`src/rtl/game_pkg.sv`:
```
// Shared types and constants for the obstacle game datapath.
package game_pkg;

  typedef enum logic [1:0] {IDLE, RUN, OVER} state_t;

  localparam int unsigned DEF_FIELD_LEFT  = 265;
  localparam int unsigned DEF_FIELD_RIGHT = 663;
  localparam int unsigned DEF_GROUND_Y    = 450;

  // Galois form of x^16+x^14+x^13+x^11+1, shifting right.
  localparam logic [15:0] LFSR_SEED = 16'hACE1;
  localparam logic [15:0] LFSR_TAPS = 16'hB400;

endpackage

```
`src/rtl/lfsr16.sv`:
```
// 16-bit Galois LFSR, stepped when advance is high.
module lfsr16
  import game_pkg::*;
(
  input  logic        clk,
  input  logic        reset,
  input  logic        advance,
  output logic [15:0] value
);

  logic [15:0] value_q, value_d;

  always_comb begin
    value_d = value_q;
    if (advance) begin
      value_d = {1'b0, value_q[15:1]} ^ (value_q[0] ? LFSR_TAPS : 16'h0000);
    end
  end

  always_ff @(posedge clk) begin
    if (reset) value_q <= LFSR_SEED;
    else       value_q <= value_d;
  end

  assign value = value_q;

endmodule

```
`src/rtl/obstacle_collider.sv`:
```
// Scrolls one ground obstacle, scores clears and latches game-over on contact.
// Define RAND_GAP_EN to add an LFSR-driven random gap to the respawn column.
module obstacle_collider
  import game_pkg::*;
#(
  parameter int unsigned PLAYER_W    = 50,
  parameter int unsigned PLAYER_H    = 50,
  parameter int unsigned OBST_W      = 30,
  parameter int unsigned OBST_H      = 40,
  parameter int unsigned FIELD_LEFT  = DEF_FIELD_LEFT,
  parameter int unsigned FIELD_RIGHT = DEF_FIELD_RIGHT,
  parameter int unsigned GROUND_Y    = DEF_GROUND_Y,
  parameter int unsigned MAX_STEP    = 4
) (
  input  logic        clk,
  input  logic        reset,
  input  logic        tick,
  input  logic        start,
  input  logic [15:0] x_player,
  input  logic [15:0] y_player,
  output logic [15:0] obstacle_x,
  output logic [15:0] obstacle_y,
  output logic [15:0] score,
  output logic        hit,
  output logic        game_over
);

  localparam logic [15:0] OBST_Y = 16'(GROUND_Y - OBST_H);

  state_t      state_q, state_d;
  logic [15:0] ox_q, ox_d;
  logic [15:0] score_q, score_d;
  logic        hit_q, hit_d;
  logic [15:0] respawn_x;
  logic [15:0] speed;
  logic [15:0] step;
  logic        overlap;

`ifdef RAND_GAP_EN
  logic [15:0] lfsr_value;

  lfsr16 u_lfsr (
    .clk     (clk),
    .reset   (reset),
    .advance (tick),
    .value   (lfsr_value)
  );

  assign respawn_x = 16'(FIELD_RIGHT) + {9'd0, lfsr_value[5:0], 1'b0};
`else
  assign respawn_x = 16'(FIELD_RIGHT);
`endif

  assign speed = score_q >> 3;
  assign step  = (speed > 16'(MAX_STEP - 1)) ? 16'(MAX_STEP) : speed + 16'd1;

  // 17-bit sums keep the box edges from wrapping near 16'hFFFF.
  assign overlap = ({1'b0, x_player} < {1'b0, ox_q} + 17'(OBST_W))       &&
                   ({1'b0, ox_q}     < {1'b0, x_player} + 17'(PLAYER_W)) &&
                   ({1'b0, y_player} < {1'b0, OBST_Y} + 17'(OBST_H))     &&
                   ({1'b0, OBST_Y}   < {1'b0, y_player} + 17'(PLAYER_H));

  always_ff @(posedge clk) begin
    if (reset) begin
      state_q <= IDLE;
      ox_q    <= 16'(FIELD_RIGHT);
      score_q <= 16'd0;
      hit_q   <= 1'b0;
    end else begin
      state_q <= state_d;
      ox_q    <= ox_d;
      score_q <= score_d;
      hit_q   <= hit_d;
    end
  end

  always_comb begin
    state_d = state_q;
    ox_d    = ox_q;
    score_d = score_q;
    hit_d   = 1'b0;
    unique case (state_q)
      IDLE: begin
        if (start) state_d = RUN;
      end
      RUN: begin
        // Contact takes priority over a same-cycle tick.
        if (overlap) begin
          state_d = OVER;
          hit_d   = 1'b1;
        end else if (tick) begin
          if ({1'b0, ox_q} < 17'(FIELD_LEFT) + {1'b0, step}) begin
            ox_d = respawn_x;
            if (score_q != 16'hFFFF) score_d = score_q + 16'd1;
          end else begin
            ox_d = ox_q - step;
          end
        end
      end
      OVER: begin
        if (start) begin
          state_d = RUN;
          score_d = 16'd0;
          ox_d    = respawn_x;
        end
      end
      default: state_d = IDLE;
    endcase
  end

  always_comb begin
    obstacle_x = ox_q;
    obstacle_y = OBST_Y;
    score      = score_q;
    hit        = hit_q;
    game_over  = (state_q == OVER);
  end

endmodule

```
`config.mk`:
```
export PLATFORM = ihp-sg13g2
export DESIGN_NAME = obstacle_collider
export DESIGN_NICKNAME = d
export VERILOG_FILES = /design/src/rtl/game_pkg.sv /design/src/rtl/lfsr16.sv /design/src/rtl/obstacle_collider.sv
export SDC_FILE = /design/constraint.sdc
export NUM_CORES = 1
export LEC_CHECK = 0
export BUFFER_PORTS_ARGS = -buffer_cell sg13g2_buf_2
export CAP_MARGIN = 15
export CORE_MARGIN = 17
export CORE_UTILIZATION = 58
export DETAILED_ROUTE_END_ITERATION = 8
export GPL_ROUTABILITY_DRIVEN = 0
export PLACE_DENSITY = 0.84
export SYNTH_ARGS = -nofsm -noshare
export SYNTH_HDL_FRONTEND = slang
export SYNTH_SLANG_ARGS = --single-unit
```
`constraint.sdc`:
```
create_clock -name clk -period 2.46 [get_ports clk]
set_input_delay 0.492 -clock clk [delete_from_list [all_inputs] [get_ports clk]]
set_output_delay 0.492 -clock clk [all_outputs]
set_load 0.03 [all_outputs]
```
### Word-level counts from Yosys, hierarchy flattened

Cells that the tools add are included.

* flip-flop bits (word level): 35
* input bits: 36
* output and inout bits: 50
* logic and storage cells: 54

* add/sub/neg operators: 7
* magnitude comparators: 6
* eq/ne operators: 10
* mux-type cells: 16
* bitwise logic cells: 1
* reductions and logical operators: 10

Operators by type and width (number)
* 2-to-1 mux 16 bit: 9
* case mux 16 bit (2 select lines): 2
* adder 16 x 6 -> 17 bit, second input constant: 2
* < comparator 16 x 17 -> 1 bit: 2
* adder 16 x 5 -> 17 bit, second input constant: 1
* < comparator 9 x 17 -> 1 bit, first input constant: 1
* adder 16 x 1 -> 16 bit, second input constant: 1
* < comparator 16 x 15 -> 1 bit: 1
* < comparator 16 x 9 -> 1 bit, second input constant: 1
* != test 16 bit, second input constant: 1
* subtractor 16 x 14 -> 16 bit: 1
* adder 9 x 14 -> 15 bit, first input constant: 1
* adder 13 x 1 -> 14 bit, second input constant: 1
* 2-to-1 mux 14 bit: 1
* greater-than comparator 13 x 2 -> 1 bit, second input constant: 1
* != test 2 bit, second input constant: 6
* AND reduction 6 bit: 1
* 2-to-1 mux 2 bit: 2
* case mux 2 bit (2 select lines): 1
* AND reduction 4 bit: 1
* OR reduction 2 bit: 2
* logical AND 1 bit: 3
* == test 2 x 1 -> 1 bit, second input constant: 1
* == test 2 bit, second input constant: 1
* other kinds (6): 6

### Longest topological paths before layout

Gate-level depths: netlist of run 1.

* depth in word-level cells: 8
* gate-level depth with buffers: 14
* depth with buffers taken out: 10

### Worst setup path after synthesis of run 1

OpenSTA, ideal clock, no wires.

* path kind: input port to flip-flop
* start: in x_player[2]
* end: reg ox_q[12], in the netlist obstacle_x[12]
* setup time: 0.119 ns
* data arrival time: 2.180 ns
* data required time: 2.341 ns
* setup slack: 0.162 ns
* stages: 14
* path buffers: 4
* path through: buf_1 nand4_1 buf_2 a21o_1 nor2_1 xnor2_1 a22oi_1 and4_1 nand4_1 a21o_1 buf_8 buf_8 nor3_1 mux2_1

* cells in the longest elaborated chain, start to end: 7
* elaborated cells between the ends (all ways): 8
* classes of those cells: add/sub: 1; order compare: 2; eq/ne: 1; reduce/logical: 4

Ends and longest elaborated chain
* start, declared: RTL line obstacle_collider.sv:19 `input logic [15:0] x_player,`
* adder 16 x 6 -> 17 bit: RTL line obstacle_collider.sv:59 `({1'b0, ox_q} < {1'b0, x_player} + 17'(PLAYER_W)) &&`
* < comparator 16 x 17 -> 1 bit: RTL line obstacle_collider.sv:59
* logical AND 1 bit (*): RTL line obstacle_collider.sv:58 `assign overlap = ({1'b0, x_player} < {1'b0, ox_q} + 17'(OBST_W)) &&`
* logical AND 1 bit (*): RTL line obstacle_collider.sv:59
* logical AND 1 bit (*): RTL line obstacle_collider.sv:60 `({1'b0, y_player} < {1'b0, OBST_Y} + 17'(OBST_H)) &&`
* != test 2 bit (no source line) (*)
* AND reduction 4 bit (no source line) (*)
* end signal, assigned: RTL line obstacle_collider.sv:66 `ox_q <= 16'(FIELD_RIGHT);`
* end, declared: RTL line obstacle_collider.sv:31 `logic [15:0] ox_q, ox_d;`

Every way passes the cells marked *; elsewhere a longest branch is shown, timed or not.
A chain may end at the register's enable or synchronous reset.

### Worst setup path after layout of run 1

* start: reg ox_q[8], in the netlist obstacle_x[8]
* end: reg ox_q[9], in the netlist obstacle_x[9]

* cells in the longest elaborated chain, start to end: 7
* elaborated cells between the ends (all ways): 14
* classes of those cells: add/sub: 2; order compare: 3; eq/ne: 1; mux: 4; reduce/logical: 4

Ends and longest elaborated chain (RTL line)
* adder 16 x 5 -> 17 bit: obstacle_collider.sv:58
* < comparator 16 x 17 -> 1 bit: obstacle_collider.sv:58
* logical AND 1 bit: obstacle_collider.sv:58
* logical AND 1 bit: obstacle_collider.sv:59
* logical AND 1 bit: obstacle_collider.sv:60
* != test 2 bit (no source line)
* AND reduction 4 bit (no source line)

Several ways; a longest one is shown, not always the timed one. The select of a mux whose other input is x is not followed.

==> run_results.csv, run 1 <==
group,metric,value,unit
final_layout,area_growth,15.5,%
critical_path,crit_required,2580,ps
floorplan,dieArea,0.0202,mm^2
placed_design,dp_hpwl,12800,um
global_route,grt_first_pass_wirelength,25300,um
global_route,grt_pass1_vias,4116,
pwr,clock_power_share,21.8,%
placed_design,place_area,0.00763,mm^2
final_layout,fill_cells,598,
route,drt_first_pass_iters,5,
worst_hold_path,hp-class,"flip-flop to flip-flop",
route,num_vias,4443,
global_route,grtUsagemetal4,0.116,%
sta,grt_setup_unrepaired,"no",
synthesis,synthCells,571,
route,postRouteAntennaNets,0,
synthesis,syn-cell-area,0.00678,mm^2
sta,post-route-period-util,94.2,%
route,wl_per_cell,22.8,um
route,avgViaCountPerCell,6.40,
floorplan,fp-row-count,28,
final_layout,layout-drive-gt1-share,13.7,%
route,drc,0,
critical_path,max_stage_delay,320,ps
clock_tree,cts_tree,"done",
critical_path,critical_path_arrival,2430,ps
pwr,p_comb_share,18.7,%
synthesis,yosysUniqueCellTypes,35,
clock_tree,cts.sinks,35,
global_route,grt_usage,10.6,%
floorplan,die_x,142,um
route,wl_metal4,1020,um
global_route,gr-usage-metal2,30.5,%
critical_path,critical_path.top_delay_family,"compound AO/OA/AOI/OAI gates",
final_layout,final_cells,694,
final_layout,fin_area,0.00783,mm^2
route,drt_iter0_drc,482,
sta,slew_violations,0,
clock_tree,clk_pin_slew,40,ps
floorplan,core_area,0.0114,mm^2
pwr,p_per_area,166,mW/mm^2
synthesis,synth_seq_area_share,25.3,%
clock_tree,cts.htree.levels,3,
route,routed_wl,15800,um
synthesis,yosys_warnings,1,
global_route,metal3_usage,13.9,%
critical_path,crit_chain,"buf_1 > buf_1 > nor2b_1 > o21ai_1 > a22oi_1 > or4_1 > a221oi_1 > or4_1 > a221oi_1 > a21o_2 > buf_1 > a221oi_1 > a21o_1",
clock_tree,cts_buffers,9,
status,status,"completed",
floorplan,taps,0,
route,wl_metal3,6100,um
floorplan,io_pins,86,
pwr,vdd_drop_max,1710,uV
placed_design,dp_cells,678,
sta,hold_viol_final,0,
critical_path,cp_slowest_cell,"a221oi_1",
clock_tree,cts-root-buf,"buf_4",
clock_tree,clk_latency,230,ps
critical_path,critPathCaptureType,"flip-flop",
global_route,grt.busiest_layer,"Metal2",
floorplan,initial_core_util,59.6,%
final_layout,n_antenna_cell,0,
clock_tree,cts_hold_buffers,0,
sta,drv_fanout,0,
final_layout,regArea,0.00171,mm^2
pwr,power_frac_seq,59.4,%
flow_run,drv_cap,0,
sta,max_freq,0.432,GHz
synthesis,synth_seq_cells,35,
sta,worst_pin_slew,394,ps
pwr,leakage,0.257,uW
placed_design,numPortBuffers,69,
critical_path,path_class,"flip-flop to flip-flop",
clock_tree,clockBufferDepth,2,
global_route,grt_start_max_net_pins,9,
final_layout,fin_nets,727,
pwr,p_int,994,uW
sta,fin_skew,6.52,ps
sta,slew_headroom,84.3,%
floorplan,fp.dieH,142,um
critical_path,path_max_fanout,7,
pwr,p_sw_share,23.7,%
global_route,antenna_found_initial,0,
route,wl_metal2,8710,um
global_route,grt.overflow.total,0,
synthesis,ys.flop_type,"dfrbpq_1",
pwr,p_sw,309,uW
final_layout,multi_input_area,0.00432,mm^2
critical_path,worstSetupStartpointType,"flip-flop",
sta,min_period,2320,ps
sta,finalSetupViolCount,0,
critical_path,path_buf_inv,3,
sta,setup_tns,0,ps
synthesis,syn_area_per_cell,11.9,um^2
==> worst reg2reg max path, stage by stage (launching register included) <==
cell,delay (ps)
dfrbpq_1,190
buf_1,120
buf_1,170
nor2b_1,160
o21ai_1,90
a22oi_1,120
or4_1,130
a221oi_1,50
or4_1,250
a221oi_1,320
a21o_2,230
buf_1,160
a221oi_1,110
a21o_1,120
==> area by class of cell <==
class                   instances  area share, %
repair buffers                126           14.2
multi-input cells             438           55.1
clock buffers                   9           1.67
tie cells                      51           4.72
flip-flops and latches         35           21.9
inverters                      30           2.08
clock inverters                 5          0.347
==> registers in the layout, indices dropped and copies added (netlist names) <==
signal,count
score,16
state_q,2
obstacle_x,16
hit,1
==> cells in the mapped netlist, types with 2 or more instances <==
cell type  instances  area share, %
o21ai_1           62            8.3
a21oi_1           46            6.2
nor4_2             2           0.64
and4_1             5            1.1
and3_1             5           0.94
buf_8              4            1.4
a22oi_1           16            2.6
xnor2_1           10            2.1
buf_1             55            5.9
nor3_1            17            2.3
mux2_1             7            1.9
nand2b_1          20            2.7
or4_1              6            1.3
a221oi_1          10            2.1
or2_1              6           0.80
xor2_1             4           0.86
dfrbpq_1          35             25
a21oi_2            2           0.43
nand2_1           53            5.7
nor4_1            16            2.6
nand3b_1           6            1.1
a21o_1            19            3.6
nand4_1           16            2.6
or3_1              4           0.75
nor2b_1           15            2.0
nand3_1           30            4.0
buf_4              4           0.86
and2_1            16            2.1
nor2_1            43            4.6
buf_2              3           0.40
inv_1             30            2.4
==> cell usage in the layout, fill, tap and decap left out, types with 5 or more instances in the layout <==
cell / n
nand3_1: 30
o21ai_1: 62
nand2_1: 53
buf_2: 73
tiehi: 40
nor3_1: 16
nand4_1: 16
nor2b_1: 15
and2_1: 16
dfrbpq_1: 35
a22oi_1: 16
a21o_1: 18
nand2b_1: 20
tielo: 11
nor4_1: 16
buf_4: 11
buf_1: 48
or2_1: 6
and3_1: 5
nand3b_1: 6
mux2_1: 7
nor2_1: 43
a21oi_1: 46
and4_1: 5
or4_1: 6
inv_1: 35
a221oi_1: 10
xnor2_1: 10
==> logic make-up after synthesis <==
group                  after synthesis  share of synthesized area [%]
other                                2                          0.214
multiplexers                         7                           1.87
XOR/XNOR                            14                           3.00
AND/OR/NAND/NOR                    262                           35.5
buffers and inverters               96                           10.9
AO/OA/AOI/OAI                      155                           23.1
flip-flops                          35                           25.3
==> power groups by stage <==
stage	sequential [uW]	clock, uW	combinational (uW)
2_1_floorplan	788	0	174
3_3_place_gp	784	0	230
3_5_place_dp	784	0	237
4_1_cts	775	286	238
5_1_grt	775	314	268
6_report	775	285	244
==> repair_timing <==
| action | 4_1_cts | 5_1_grt |
|---|---|---|
| setup endpoints to repair | 0 | 28 |
| resized for setup | 0 | 2 |
| setup buffers | 0 | 2 |
==> stage by stage <==
step | setup WS, ps | total power (uW) | hold WS (ps) | utilization [%]
after floorplan | 162 | 962 | 335 | -
after global placement | -12.3 | 1010 | 322 | 67.0
after detailed placement | -63.3 | 1020 | 332 | 67.0
after CTS | 62.8 | 1300 | 344 | 68.4
after global routing | 2.84 | 1360 | 367 | 68.8
final | 143 | 1300 | 339 | 68.8
==> final timing paths <==
kind,startpoint,endpoint,slack [ps],cells after the start
max,obstacle_x[8],obstacle_x[9],140,13
min,score[15],score[15],340,2
max reg2reg,obstacle_x[8],obstacle_x[9],140,13
min reg2reg,score[15],score[15],340,2
==> metal layers <==
metal	part of all wire (%)	vias up
Metal1	-	2201
Metal2	55	2006
Metal3	39	234
Metal4	6.4	2
Metal5	0.076	-
No activity file was read; power rests on OpenSTA's default activity.
==> run 2, diff against run 1 <==
Settings changed: BUFFER_PORTS_ARGS -buffer_cell sg13g2_buf_2 to -buffer_cell sg13g2_buf_1, MAX_ROUTING_LAYER set to Metal4.
Clock period 2.46 ns to 2.3 ns, I/O delays scaled along.
==> run_results.csv, run 2 (synthesis results as in run 1) <==
group,metric,value,unit
status,status,"completed",
critical_path,r2r_start,"obstacle_x[8]",
worst_hold_path,holdPathEnd,"score[15]",
global_route,grt_pass1_vias,4342,
pwr,power_frac_seq,59.3,%
pwr,p_comb_share,19.2,%
critical_path,critical_path_arrival,2310,ps
clock_tree,cts_hold_buffers,0,
route,routed_wl,16200,um
pwr,p_sw_share,23.6,%
final_layout,fin_nets,770,
clock_tree,cts_buffers,9,
clock_tree,clk_pin_slew,40,ps
sta,post-route-period-util,95.7,%
final_layout,n_antenna_cell,0,
floorplan,fp.dieH,142,um
sta,slew_headroom,84.5,%
pwr,vdd_drop_max,3660,uV
worst_hold_path,hp-class,"flip-flop to flip-flop",
sta,worst_pin_slew,388,ps
sta,slew_violations,0,
critical_path,path_class,"input port to flip-flop",
global_route,grt.overflow.total,0,
floorplan,dieArea,0.0202,mm^2
critical_path,rr_worst_depth,14,
placed_design,pre_cts_ws,-228,ps
worst_hold_path,worstHoldStart,"score[15]",
final_layout,final_cell_mix,"buf_1 (145), o21ai_1 (62), nand2_1 (53)",
critical_path,worst-r2r-setup-slack,140,ps
critical_path,crit_required,2400,ps
sta,finalSetupViolCount,0,
pwr,p_int,1070,uW
route,avgViaCountPerCell,6.26,
final_layout,area_growth,19.7,%
route,drt_iter0_drc,514,
sta,hold_viol_final,0,
pwr,finalPower,1400,uW
route,wl_per_cell,22.0,um
pwr,clock_power_share,21.5,%
clock_tree,cts-root-buf,"buf_4",
critical_path,critPathCaptureType,"flip-flop",
sta,drv_fanout,0,
floorplan,io_pins,86,
sta,max_freq,0.454,GHz
placed_design,numPortBuffers,69,
final_layout,layout-drive-gt1-share,6.24,%
global_route,grt_start_max_net_pins,9,
floorplan,initial_core_util,59.6,%
route,postRouteAntennaNets,0,
global_route,antenna_found_initial,0,
critical_path,path_max_fanout,6,
clock_tree,clockBufferDepth,2,
global_route,grt_usage,15.3,%
flow_run,drv_cap,0,
clock_tree,cts.htree.levels,3,
placed_design,dp_hpwl,13300,um
pwr,p_sw,329,uW
critical_path,worstSetupStartpointType,"input port",
pwr,leakage,0.237,uW
sta,fin_skew,6.21,ps
final_layout,mostFrequentLayoutCell,"buf_1",
critical_path,r2r-end,"obstacle_x[15]",
worst_hold_path,hold_depth,2,
route,num_vias,4611,
floorplan,fp-row-count,28,
pwr,p_per_area,172,mW/mm^2
clock_tree,cts.sinks,35,
sta,min_period,2200,ps
sta,layout_setup_ws,98.6,ps
route,drt_first_pass_iters,4,
route,drc,0,
clock_tree,clk_latency,230,ps
floorplan,die_x,142,um
clock_tree,cts_tree,"done",
floorplan,core_area,0.0114,mm^2
global_route,grt_first_pass_wirelength,26000,um
floorplan,taps,0,
[run 2: cell type report]
| class | instances | area (um^2) |
|---|---|---|
| Clock buffer | 9 | 131 |
| Clock inverter | 5 | 27.2 |
| Fill cell | 596 | 3270 |
| Inverter | 30 | 163 |
| Multi-Input combinational cell | 438 | 4340 |
| Sequential cell | 35 | 1720 |
| Tie cell | 51 | 370 |
| Timing Repair Buffer | 169 | 1360 |
[run 2: repair_timing]
action	CTS	global route
gates cloned	0	0
setup buffers	0	4
gates resized for setup	1	19
setup endpoints to repair	6	32
pin swaps	0	9
hold endpoints to repair	0	0
[run 2: worst max path at each step]
stage / endpoint / start / slack [ps] / cells past startpoint
2_1_floorplan: obstacle_x[12] / x_player[2] / 30 / 14
3_3_place_gp: obstacle_x[14] / x_player[6] / -170 / 14
3_5_place_dp: obstacle_x[15] / x_player[6] / -230 / 14
4_1_cts: obstacle_x[15] / x_player[6] / 4 / 14
5_1_grt: score[2] / obstacle_x[8] / -1 / 14
6_report: obstacle_x[15] / x_player[6] / 100 / 14
[run 2: critical path, cell delays in order]
cell	delay [ps]
buf_1	80
nand4_1	90
buf_2	130
a21oi_2	160
a21oi_1	120
o21ai_1	130
a22oi_1	130
or4_1	250
a221oi_1	160
buf_2	140
a21oi_2	80
buf_2	120
o21ai_1	110
and3_1	150
[run 2: power groups by stage]
stage                     clock (uW)  sequential, uW  combinational (uW)
after floorplan                    0             843                 186
after global placement             0             837                 250
after detailed placement           0             838                 256
after CTS                        307             828                 258
after global routing             333             829                 295
final                            300             829                 268
[run 2: stage by stage]
step / instances / hold slack [ps] / instance area (um^2) / setup TNS [ps] / util (%)
2_1_floorplan: 620 / 335 / 7140 / 0 / -
3_3_place_gp: 719 / 320 / 7840 / -2740 / 68.9
3_5_place_dp: 719 / 337 / 7840 / -5070 / 68.9
4_1_cts: 733 / 349 / 8010 / 0 / 70.4
5_1_grt: 737 / 365 / 8110 / -1.45 / 71.3
6_report: 737 / 340 / 8110 / 0 / 71.3
[run 2: routing by layer]
metal | up-vias | GRT usage [%] | wire (um)
Metal5 | - | - | 0
Metal4 | 0 | 0.509 | 1350
Metal3 | 270 | 14.8 | 6230
Metal2 | 2046 | 30.6 | 8620
Metal1 | 2295 | - | -
